--- config.mk ---
export PLATFORM = ihp-sg13g2
export DESIGN_NAME = hub75_scan_ctrl
export DESIGN_NICKNAME = d
export VERILOG_FILES = /design/src/rtl/hub75_scan_ctrl.sv
export SDC_FILE = /design/constraint.sdc
export NUM_CORES = 1
export LEC_CHECK = 0
export BUFFER_PORTS_ARGS = -buffer_cell sg13g2_buf_2
export CAP_MARGIN = 20
export CORE_MARGIN = 20
export CORE_UTILIZATION = 40
export CTS_BUF_LIST = sg13g2_buf_8
export CTS_CLUSTER_DIAMETER = 30
export DETAILED_ROUTE_END_ITERATION = 8
export GPL_ROUTABILITY_DRIVEN = 1
export REMOVE_ABC_BUFFERS = 1
export SLEW_MARGIN = 5
export SYNTH_ARGS = -nofsm -noshare
export SYNTH_HDL_FRONTEND = slang
export SYNTH_SLANG_ARGS = --single-unit
--- constraint.sdc ---
create_clock -name clk -period 2 [get_ports clk]
set_input_delay 0.2 -clock clk [delete_from_list [all_inputs] [get_ports clk]]
set_output_delay 0.2 -clock clk [all_outputs]
set_load 0.01 [all_outputs]
--- src/rtl/hub75_scan_ctrl.sv ---
// HUB75 1/N-scan panel sequencer: shifts one row of a bit-plane out of the frame
// buffer, then blanks, latches and shows it with binary-weighted on-time.
module hub75_scan_ctrl #(
  parameter int ROW_LEN  = 64,
  parameter int ROW_BITS = 4,
  parameter int BPP      = 4,
  parameter int OE_BASE  = 8
) (
  input  logic                                     clk,
  input  logic                                     rst_n,
  input  logic                                     enable,
  output logic                                     rd_en,
  output logic [ROW_BITS+$clog2(ROW_LEN)-1:0]      rd_addr,
  output logic [((BPP > 1) ? $clog2(BPP) : 1)-1:0] rd_plane,
  input  logic [5:0]                               rd_data,
  output logic [ROW_BITS-1:0]                      sel,
  output logic                                     sclk,
  output logic                                     lat,
  output logic                                     oe_n,
  output logic [2:0]                               rgb0,
  output logic [2:0]                               rgb1,
  output logic                                     frame_done,
  output logic                                     busy
);

  localparam int COL_W   = $clog2(ROW_LEN);
  localparam int ADDR_W  = ROW_BITS + COL_W;
  localparam int PLANE_W = (BPP > 1) ? $clog2(BPP) : 1;
  localparam int K_W     = COL_W + 2;
  localparam int DISP_W  = $clog2((OE_BASE << (BPP - 1)) + 1);

  localparam logic [K_W-1:0]      K_LAST     = K_W'(2 * ROW_LEN + 1);
  localparam logic [K_W-1:0]      K_RD_END   = K_W'(2 * ROW_LEN);
  localparam logic [K_W-1:0]      K_SCLK_MIN = K_W'(3);
  localparam logic [PLANE_W-1:0]  PLANE_LAST = PLANE_W'(BPP - 1);
  localparam logic [ROW_BITS-1:0] ROW_LAST   = '1;

  typedef enum logic [2:0] {
    S_IDLE,
    S_SHIFT,
    S_BLANK,
    S_LATCH,
    S_DISPLAY
  } state_t;

  state_t              state_q, state_d;
  logic [K_W-1:0]      k_q, k_d;
  logic [DISP_W-1:0]   disp_q, disp_d;
  logic [ROW_BITS-1:0] row_q, row_d;
  logic [PLANE_W-1:0]  plane_q, plane_d;

  logic                rd_en_q, rd_en_d;
  logic [ADDR_W-1:0]   rd_addr_q, rd_addr_d;
  logic [PLANE_W-1:0]  rd_plane_q, rd_plane_d;
  logic [ROW_BITS-1:0] sel_q, sel_d;
  logic                sclk_q, sclk_d;
  logic                lat_q, lat_d;
  logic                oe_n_q, oe_n_d;
  logic [5:0]          rgb_q, rgb_d;
  logic                frame_done_q, frame_done_d;
  logic                busy_q, busy_d;
  logic                in_shift;

  always_comb begin
    state_d = state_q;
    k_d     = k_q;
    disp_d  = disp_q;
    row_d   = row_q;
    plane_d = plane_q;
    case (state_q)
      S_IDLE: begin
        if (enable) begin
          state_d = S_SHIFT;
          k_d     = '0;
          row_d   = '0;
          plane_d = '0;
        end
      end
      S_SHIFT: begin
        if (k_q == K_LAST) state_d = S_BLANK;
        else               k_d     = k_q + K_W'(1);
      end
      S_BLANK: state_d = S_LATCH;
      S_LATCH: begin
        state_d = S_DISPLAY;
        disp_d  = DISP_W'(OE_BASE << plane_q) - DISP_W'(1);
      end
      S_DISPLAY: begin
        if (disp_q == '0) begin
          if (plane_q == PLANE_LAST) begin
            plane_d = '0;
            row_d   = row_q + ROW_BITS'(1);
          end else begin
            plane_d = plane_q + PLANE_W'(1);
          end
          if (enable) begin
            state_d = S_SHIFT;
            k_d     = '0;
          end else begin
            state_d = S_IDLE;
            row_d   = '0;
            plane_d = '0;
          end
        end else begin
          disp_d = disp_q - DISP_W'(1);
        end
      end
      default: state_d = S_IDLE;
    endcase
  end

  // Outputs are registered, so they are derived from the state being entered.
  always_comb begin
    in_shift     = (state_d == S_SHIFT);
    rd_en_d      = in_shift && !k_d[0] && (k_d < K_RD_END);
    rd_addr_d    = rd_en_d ? {row_d, k_d[COL_W:1]} : rd_addr_q;
    rd_plane_d   = rd_en_d ? plane_d : rd_plane_q;
    sclk_d       = in_shift && k_d[0] && (k_d >= K_SCLK_MIN);
    rgb_d        = (state_q == S_SHIFT && k_q[0] && k_q < K_RD_END) ? rd_data : rgb_q;
    sel_d        = (state_d == S_BLANK) ? row_d : sel_q;
    lat_d        = (state_d == S_LATCH);
    oe_n_d       = (state_d != S_DISPLAY);
    busy_d       = (state_d != S_IDLE);
    frame_done_d = (state_d == S_DISPLAY) && (disp_d == '0) &&
                   (row_q == ROW_LAST) && (plane_q == PLANE_LAST);
  end

  always_ff @(posedge clk) begin
    if (!rst_n) begin
      state_q      <= S_IDLE;
      k_q          <= '0;
      disp_q       <= '0;
      row_q        <= '0;
      plane_q      <= '0;
      rd_en_q      <= 1'b0;
      rd_addr_q    <= '0;
      rd_plane_q   <= '0;
      sel_q        <= '0;
      sclk_q       <= 1'b0;
      lat_q        <= 1'b0;
      oe_n_q       <= 1'b1;
      rgb_q        <= '0;
      frame_done_q <= 1'b0;
      busy_q       <= 1'b0;
    end else begin
      state_q      <= state_d;
      k_q          <= k_d;
      disp_q       <= disp_d;
      row_q        <= row_d;
      plane_q      <= plane_d;
      rd_en_q      <= rd_en_d;
      rd_addr_q    <= rd_addr_d;
      rd_plane_q   <= rd_plane_d;
      sel_q        <= sel_d;
      sclk_q       <= sclk_d;
      lat_q        <= lat_d;
      oe_n_q       <= oe_n_d;
      rgb_q        <= rgb_d;
      frame_done_q <= frame_done_d;
      busy_q       <= busy_d;
    end
  end

  assign rd_en      = rd_en_q;
  assign rd_addr    = rd_addr_q;
  assign rd_plane   = rd_plane_q;
  assign sel        = sel_q;
  assign sclk       = sclk_q;
  assign lat        = lat_q;
  assign oe_n       = oe_n_q;
  assign rgb0       = rgb_q[2:0];
  assign rgb1       = rgb_q[5:3];
  assign frame_done = frame_done_q;
  assign busy       = busy_q;

endmodule

==> metrics.yaml, run 1 <==
clocking:
  cts-resized-gates: 0
  hold_buffers: 0
  clkTransAtPathRegs_ps: 30
  cts_tree: "built"
  insertion_delay_ps: 180
  clockBufferDepth: 2
  htree_levels: 3
  numCtsBuffers: 9
  clkSinkCount: 52
  cts_setup_buffers: 0
  cts_root_buf: "buf_8"
global_route:
  track_usage_pct: 6.020
  grt_overflow_total: 0
  grt_pass1_wl_um: 16750
  grt_pass1_vias: 2772
  grt_start_max_net_pins: 9
  antenna_found_initial: 0
power:
  leakagePower_uw: 0.4188
  swShare_pct: 15.81
  switchingPower_uw: 339.2
  p_comb_share_pct: 5.2
  pwr-share-clk_pct: 27.8
  intPower_uw: 1805
  peakVddDrop_uv: 4527
  seq_power_share_pct: 67.0
  power_density_nw_per_um2: 343.0
placed_design:
  post_dp_cell_area_um2: 6018
  hpwlAfterDp_um: 8136
  portBuffers: 36
  finalWeightedCongestion: 0.5102
sta:
  slew_violations: 0
  finalCritPeriodShare_pct: 75.77
  max_slew_margin_pct: 86.75
  rsz0062_at_grt: "false"
  drv_fanout: 0
  setup_violations: 0
  fin_tns_setup_ps: 0
  worstMarginPinSlew_ps: 332.2
  min_period_ps: 1515
  skew_ps: 2.964
  hold_viol_final: 0
  fmax_mhz: 659.9
drt:
  via_per_inst: 6.080
  ant_nets: 0
  postRouteWirelength_um: 10440
  first_pass_iters: 4
  drc: 0
  vias: 2748
  routedWlPerCell_um: 23.09
  wl_metal3_um: 5290
  drt_iter0_drc: 208
  dr_wl_metal4_um: 221
  wl_metal2_um: 4924
cells_and_area:
  finalNetCount: 459
  fin_area_um2: 6252
  drive_gt1_share_pct: 11.28
  diodes: 0
  syn2layout_area_growth_pct: 16.81
  layout_common_cells: "dfrbpq_1 (52), tiehi (52), buf_2 (36), a21oi_1 (34), o21ai_1 (30)"
synthesis:
  seq_area_frac_synth_pct: 47.60
  synth_xor_area_share_pct: 0
  ys_seq_elements: 52
  synth_warnings: 1
  avgSynthCellArea_um2: 15.43
  yosys.area_share.simple_pct: 30.54
  syn_inst: 347
  synth_mux_area_share_pct: 1.356
  synth-compound-area-share_pct: 14.91
  synth_area_um2: 5352
  synth_comb_area_leader: "simple AND/OR/NAND/NOR gates"
  synth.lib_cells_used.distinct: 33
floorplan:
  die_x_um: 155.7
  initial_core_util_pct: 42.39
  tap_cells: 0
  ios: 37
  rows: 29
  die_area_um2: 24230
  coreArea_um2: 12630
  fp.dieH_um: 155.7
worst_setup_path:
  cp-end-kind: "flip-flop"
  cp_data_arrival_time_ps: 1560
  critPathKind: "flip-flop to flip-flop"
  crit_slowest_cell: "nand4_1"
  critPathMaxStageDelay_ps: 280
  crit_path_start_kind: "flip-flop"
  critical_path.max_fanout: 8
  worstPathCellList: "nand4_1 > o21ai_1 > a21o_1 > buf_1 > a21oi_1 > nor3_1"
  worstPathRequired_ps: 2040
status:
  status: "finished, final reports clean"
min_path:
  hp-class: "input port to flip-flop"
job:
  max_cap_viol_count: 0
-- synthesized netlist by cell type --
cell | count | area, µm²
and3_1 | 4 | 50.80
or2_1 | 5 | 45.36
a21oi_1 | 34 | 308.4
a21oi_2 | 1 | 14.52
buf_1 | 12 | 87.09
nand3b_1 | 3 | 38.10
and2_1 | 17 | 154.2
and4_1 | 5 | 72.58
nor2_1 | 25 | 181.4
o21ai_1 | 30 | 272.2
nor4_2 | 1 | 21.77
nor2b_1 | 5 | 45.36
inv_1 | 16 | 87.09
nor2b_2 | 1 | 12.70
dfrbpq_1 | 52 | 2547
a221oi_1 | 7 | 101.6
tiehi | 1 | 7.258
nor2_2 | 1 | 10.89
a22oi_1 | 7 | 75.94
buf_4 | 2 | 29.03
mux2_1 | 4 | 72.58
a21o_1 | 2 | 25.40
buf_8 | 3 | 70.76
or4_1 | 7 | 101.6
buf_2 | 2 | 18.14
nand3_1 | 16 | 145.2
or3_1 | 2 | 25.40
nand2_2 | 2 | 21.77
nor3_1 | 25 | 226.8
nand2b_1 | 7 | 63.50
nor4_1 | 10 | 108.9
nand2_1 | 29 | 210.5
nand4_1 | 9 | 97.98
-- critical path: cells and delay by family, from the launching register on --
family	cells	cell delay (ps)
DFF	1	240
buffers and inverters	1	190
and+or+nand+nor	2	400
AOI/OAI and AO/OA	3	550
-- through the flow --
step                hold slack [ps]  power, µW  worst slack, ps  utilization [%]  std cells
floorplan                     280.4       1514            731.6                -        379
global placement              285.3       1561            521.1            47.66        439
detailed placement            284.8       1562            523.6            47.66        439
CTS                           178.5       2161            502.9            49.51        452
global route                  183.0       2220            366.0            49.51        452
finish                        190.3       2145            484.6            49.51        452
-- cell families after synthesis --
family / after synthesis
other: 1
buffers and inverters: 35
multiplexers: 4
AND/OR/NAND/NOR: 174
flip-flops: 52
AO/OA/AOI/OAI: 81
-- sequential cells by signal (all words and copies together) (netlist names) --
| register | count |
|---|---|
| rd_addr | 10 |
| k_q | 8 |
| disp_q | 7 |
| rgb_q | 6 |
| row_q | 4 |
| sel | 4 |
| state_q | 3 |
| plane_q | 2 |
| rd_plane | 2 |
| busy | 1 |
| frame_done | 1 |
| lat | 1 |
| oe_n | 1 |
| rd_en | 1 |
| sclk | 1 |
-- layer usage --
layer   vias to the layer above  share of wire (%)  track usage [%]
Metal5                        -                  0                0
Metal4                        0                2.1                0
Metal3                       42                 51            10.89
Metal2                     1262                 47            13.44
Metal1                     1444                  -                -
-- final timing paths --
check | endpoint | from | slack (ps) | depth (start not counted)
worst max register to register | rd_addr[7] | k_q[4] | 480 | 6
worst min register to register | rd_addr[4] | rd_addr[4] | 290 | 2
worst min-delay path | rgb_q[5] | rd_data[5] | 190 | 3
worst max-delay path | rd_addr[7] | k_q[4] | 480 | 6
-- power by group through the flow --
stage | combinational, µW | clock [µW] | sequential (µW)
floorplan | 60.7 | 0 | 1450
global placement | 111 | 0 | 1450
detailed placement | 112 | 0 | 1450
CTS | 112 | 613 | 1440
global route | 126 | 658 | 1440
finish | 112 | 596 | 1440
-- cell type report --
class / instances / area [µm²]
fillers: 773 / 6376
flip-flops and latches: 52 / 2547
multi-input cells: 259 / 2506
repair buffers: 60 / 500.8
tie cells: 52 / 377.4
clock buffers: 9 / 212.3
inverters: 16 / 87.09
clock inverters: 4 / 21.77
No activity file was read; power rests on OpenSTA's default activity.
==> inputs of run 2 (changes only) <==
Clock period 2 ns to 1.4 ns, I/O delays scaled along.
==> metrics.yaml, run 2 (same netlist as run 1, synthesis figures left out) <==
status:
  status: "finished, final reports clean"
global_route:
  grt_pass1_vias: 2862
  track_usage_pct: 6.181
  grt_overflow_total: 0
  grt_pass1_wl_um: 17180
  antenna_found_initial: 0
  grt_start_max_net_pins: 9
clocking:
  clkTransAtPathRegs_ps: 30
  cts_tree: "built"
  hold_buffers: 0
  htree_levels: 3
  insertion_delay_ps: 180
  numCtsBuffers: 9
  clkSinkCount: 52
  clockBufferDepth: 2
  cts_root_buf: "buf_8"
sta:
  setup_violations: 0
  hold_viol_final: 0
  skew_ps: 2.516
  slew_violations: 0
  min_period_ps: 1362
  drv_fanout: 0
  rsz0062_at_grt: "true"
  finalCritPeriodShare_pct: 97.30
  fin_tns_setup_ps: 0
  worstMarginPinSlew_ps: 269.4
  max_slew_margin_pct: 89.26
  fmax_mhz: 734.1
cells_and_area:
  finalNetCount: 481
  diodes: 0
  instances_no_fill: 474
  drive_gt1_share_pct: 12.87
  syn2layout_area_growth_pct: 20.58
  layout_commonest_cell: "tiehi"
  fin_area_um2: 6454
  layout_common_cells: "tiehi (52), dfrbpq_1 (51), buf_1 (42), buf_2 (40), a21oi_1 (34)"
  largest_register_ffs: 10
power:
  peakVddDrop_uv: 11310
  power_density_nw_per_um2: 475.2
  leakagePower_uw: 0.4038
placed_design:
  dp.cells: 460
  hpwlAfterDp_um: 8437
  post_dp_cell_area_um2: 6174
  portBuffers: 36
  finalWeightedCongestion: 0.5119
drt:
  vias: 2825
  drc: 0
  drt_iter0_drc: 158
  ant_nets: 0
  postRouteWirelength_um: 10710
  via_per_inst: 5.960
  routedWlPerCell_um: 22.59
  first_pass_iters: 4
worst_setup_path:
  worstPathRequired_ps: 1450
  critical_path.max_fanout: 6
  cp-end-kind: "flip-flop"
  crit_path_start_kind: "flip-flop"
  cp_data_arrival_time_ps: 1410
  r2r_cells: 6
  critPathKind: "flip-flop to flip-flop"
floorplan:
  initial_core_util_pct: 42.39
  rows: 29
  tap_cells: 0
  coreArea_um2: 12630
  die_x_um: 155.7
  die_area_um2: 24230
  ios: 37
  fp.dieH_um: 155.7
job:
  max_cap_viol_count: 0
min_path:
  hp-class: "input port to flip-flop"
  hold_depth: 3
run 2: final cells by class:
class	instances	area (µm²)
fillers	777	6174
flip-flops and latches	52	2549
multi-input cells	259	2538
repair buffers	82	667.7
tie cells	52	377.4
clock buffers	9	212.3
inverters	16	87.09
clock inverters	4	21.77
run 2: what timing repair did:
| item | 4_1_cts | 5_1_grt |
|---|---|---|
| setup buffers | 0 | 1 |
| resized for setup | 0 | 8 |
| setup endpoints to repair | 0 | 9 |
run 2: stage by stage:
step                      setup WS, ps  util (%)  total power (µW)  hold WS (ps)
after floorplan                  131.6         -              2162         220.4
after global placement           70.36     48.89              2235         279.3
after detailed placement         60.03     48.89              2236         278.8
after CTS                        47.27     50.75              3091         121.2
after global routing            -15.47     51.11              3164         127.0
final                            37.86     51.11              3067         133.0
run 2: per-layer routing:
metal / vias up / global-route usage, % / wire length [µm]
Metal5: - / 0 / 0
Metal4: 0 / 0 / 178
Metal3: 33 / 10.90 / 5269
Metal2: 1304 / 14.17 / 5262
Metal1: 1488 / - / -
run 2: path summary, 6_finish.rpt:
kind                    from          to  slack, ps
setup / recovery   disp_q[0]  rd_addr[7]         40
hold / removal    rd_data[3]    rgb_q[3]        130
setup reg to reg   disp_q[0]  rd_addr[7]         40
hold reg to reg   rd_addr[1]  rd_addr[1]        280
run 2: worst max-delay path, stage by stage, from the launching register on:
cell      delay (ps)
dfrbpq_1         220
or4_1            300
buf_1            140
o21ai_1          100
nand3_1          150
nor4_1           240
nor3_1            80
run 2: where the power goes:
group	internal (µW)	switching (µW)	total [µW]
clock network	482	366	848
logic	60.4	106	166
registers	2040	11.8	2050
==> inputs of run 3 (changes only) <==
Settings changed: ABC_AREA set to 1.
==> metrics.yaml, run 3 <==
status:
  status: "complete, but fails checks"
  violations: "setup timing"
floorplan:
  rows: 28
  coreArea_um2: 11630
  initial_core_util_pct: 41.92
  die_x_um: 150.4
  tap_cells: 0
  fp.dieH_um: 150.4
  ios: 37
  die_area_um2: 22630
synthesis:
  synth_warnings: 1
  netlist.area_leader.share_pct: 52.23
  yosys-top-cells-area: "dfrbpq_1 (52%), nand2_1 (6.4%), nor2_1 (5.8%)"
  avgSynthCellArea_um2: 15.05
  synth.lib_cells_used.distinct: 30
  ys.flop_type: "dfrbpq_1"
  seq_area_frac_synth_pct: 52.23
  synth.most_common_cell: "dfrbpq_1"
  yosys-top-cells-count: "dfrbpq_1 (52), nand2_1 (43), nor2_1 (39)"
  syn_inst: 324
  synth_area_leader_cell: "dfrbpq_1"
  ys_seq_elements: 52
  synth_area_um2: 4877
job:
  max_cap_viol_count: 0
placed_design:
  portBuffers: 36
  finalWeightedCongestion: 0.4902
  post_dp_cell_area_um2: 5757
  hpwlAfterDp_um: 6909
  dp.cells: 441
global_route:
  track_usage_pct: 5.517
  grt_overflow_total: 0
  grt_pass1_vias: 2349
  antenna_found_initial: 0
  grt_pass1_wl_um: 13870
  grt_start_max_net_pins: 9
sta:
  fmax_mhz: 701.7
  setup_violations: 11
  finalCritPeriodShare_pct: 101.8
  fin_tns_setup_ps: -118.6
  slew_violations: 0
  min_period_ps: 1425
  drv_fanout: 0
  max_slew_margin_pct: 91.33
  hold_viol_final: 0
  worstMarginPinSlew_ps: 217.5
  skew_ps: 2.123
  rsz0062_at_grt: "true"
  setup_ws_ps: -25.14
clocking:
  cts_tree: "built"
  hold_buffers: 0
  htree_levels: 3
  clockBufferDepth: 2
  numCtsBuffers: 9
  insertion_delay_ps: 180
  clkTransAtPathRegs_ps: 30
  cts_root_buf: "buf_8"
  clkSinkCount: 52
power:
  leakagePower_uw: 0.3615
  power_density_nw_per_um2: 519.5
  power.total_uw: 3211
  peakVddDrop_uv: 8930
cells_and_area:
  fin_area_um2: 6180
  layout_common_cells: "tiehi (52), dfrbpq_1 (50), buf_2 (44), inv_1 (41), nand2_1 (39)"
  diodes: 0
  nFillCells: 711
  layout_commonest_cell: "tiehi"
  drive_gt1_share_pct: 22.03
  finalNetCount: 470
  syn2layout_area_growth_pct: 26.71
  largest_register_ffs: 10
  instances_no_fill: 463
worst_setup_path:
  r2r_cells: 11
  cp-end-kind: "flip-flop"
  worstPathRequired_ps: 1460
  critPathKind: "flip-flop to flip-flop"
  r2r_end: "rd_addr[1]"
  critical_path.max_fanout: 6
  path_delay_family: "simple AND/OR/NAND/NOR gates"
  critPathMaxStageDelay_ps: 180
  crit_buf_inv: 1
  rr_startpoint: "disp_q[1]"
  reg2reg_slack_ps: -30
  cp_data_arrival_time_ps: 1490
  worstPathCellList: "nor2_2 > nand4_1 > nor3_2 > nand3_1 > nand3_1 > nand2_2 > nor2_2 > buf_2 > nand3_1 > nand2_1 > nor2_2"
  crit_slowest_cell: "dfrbpq_2"
  startpoint: "disp_q[1]"
  crit_end: "rd_addr[1]"
  worst-path-stages: 11
  crit_path_start_kind: "flip-flop"
drt:
  drt_iter0_drc: 149
  postRouteWirelength_um: 8788
  first_pass_iters: 4
  vias: 2409
  drc: 0
  routedWlPerCell_um: 18.98
  via_per_inst: 5.203
  ant_nets: 0
min_path:
  hp-class: "input port to flip-flop"
==> run 3: cell types whose count changed in the layout (fill, tap and decap cells not counted), sizes merged, moves of 8 or more <==
cell,previous run,this run
nor2,26,61
nor3,25,9
nand3,16,31
nor4,11,3
inv,20,43
a21oi,35,20
nand2,31,48
and2,17,5
==> run 3: worst min-delay path by stage <==
stage | startpoint | to | slack (ps) | cells after the start
floorplan | rst_n | rd_addr[0] | 230 | 2
global placement | rgb_q[5] | rgb_q[5] | 270 | 2
detailed placement | rgb_q[3] | rgb_q[3] | 280 | 2
CTS | rst_n | rgb_q[5] | 120 | 3
global route | rst_n | rgb_q[5] | 140 | 3
finish | rst_n | rgb_q[5] | 140 | 3
==> run 3: cell type report <==
type	count	area, µm²	area share, %
repair buffers	84	762.0	12.33
tie cells	52	377.4	6.107
inverters	39	219.5	3.553
clock inverters	4	21.77	0.3523
multi-input cells	223	2036	32.94
clock buffers	9	212.3	3.435
flip-flops and latches	52	2551	41.28
==> run 3: through the flow <==
step | utilization [%] | setup slack (ps) | hold WS, ps
final | 53.12 | -25.14 | 135.9
after global routing | 53.12 | -160.6 | 142.4
after CTS | 51.86 | 1.465 | 117.9
after detailed placement | 49.49 | -20.40 | 278.3
after global placement | 49.49 | -7.546 | 274.3
after floorplan | - | -138.3 | 225.9
==> run 3: worst min-delay path: cells and delay by family <==
family,cells,cell delay (ps)
compound gates,2,70
buf+inv,1,70
==> run 3: where the power goes <==
group	internal, µW	switching, µW
sequential	2070	21.0
clock	481	357
combinational	119	159
total	2670	537
==> run 3: cells by family after synthesis <==
group	count (synthesis)	synth area share (%)
AOI/OAI and AO/OA	50	9.485
muxes	1	0.3720
and+or+nand+nor	171	30.40
DFF	52	52.23
xor gates and xnor gates	1	0.2976
other	1	0.1488
buffers and inverters	48	7.069
==> run 3: timing repair <==
action                     4_1_cts  5_1_grt
resized for setup                5       20
setup buffers                    2        7
pin swaps                        1        8
setup endpoints to repair       14       23
==> run 3: routing by layer <==
metal / wire length (µm) / track usage [%] / part of all wire (%) / vias up
Metal1: - / - / - / 1319
Metal2: 4845 / 14.22 / 55 / 1034
Metal3: 3712 / 8.513 / 42 / 56
Metal4: 230 / 0 / 2.6 / 0
Metal5: 0 / 0 / 0 / -
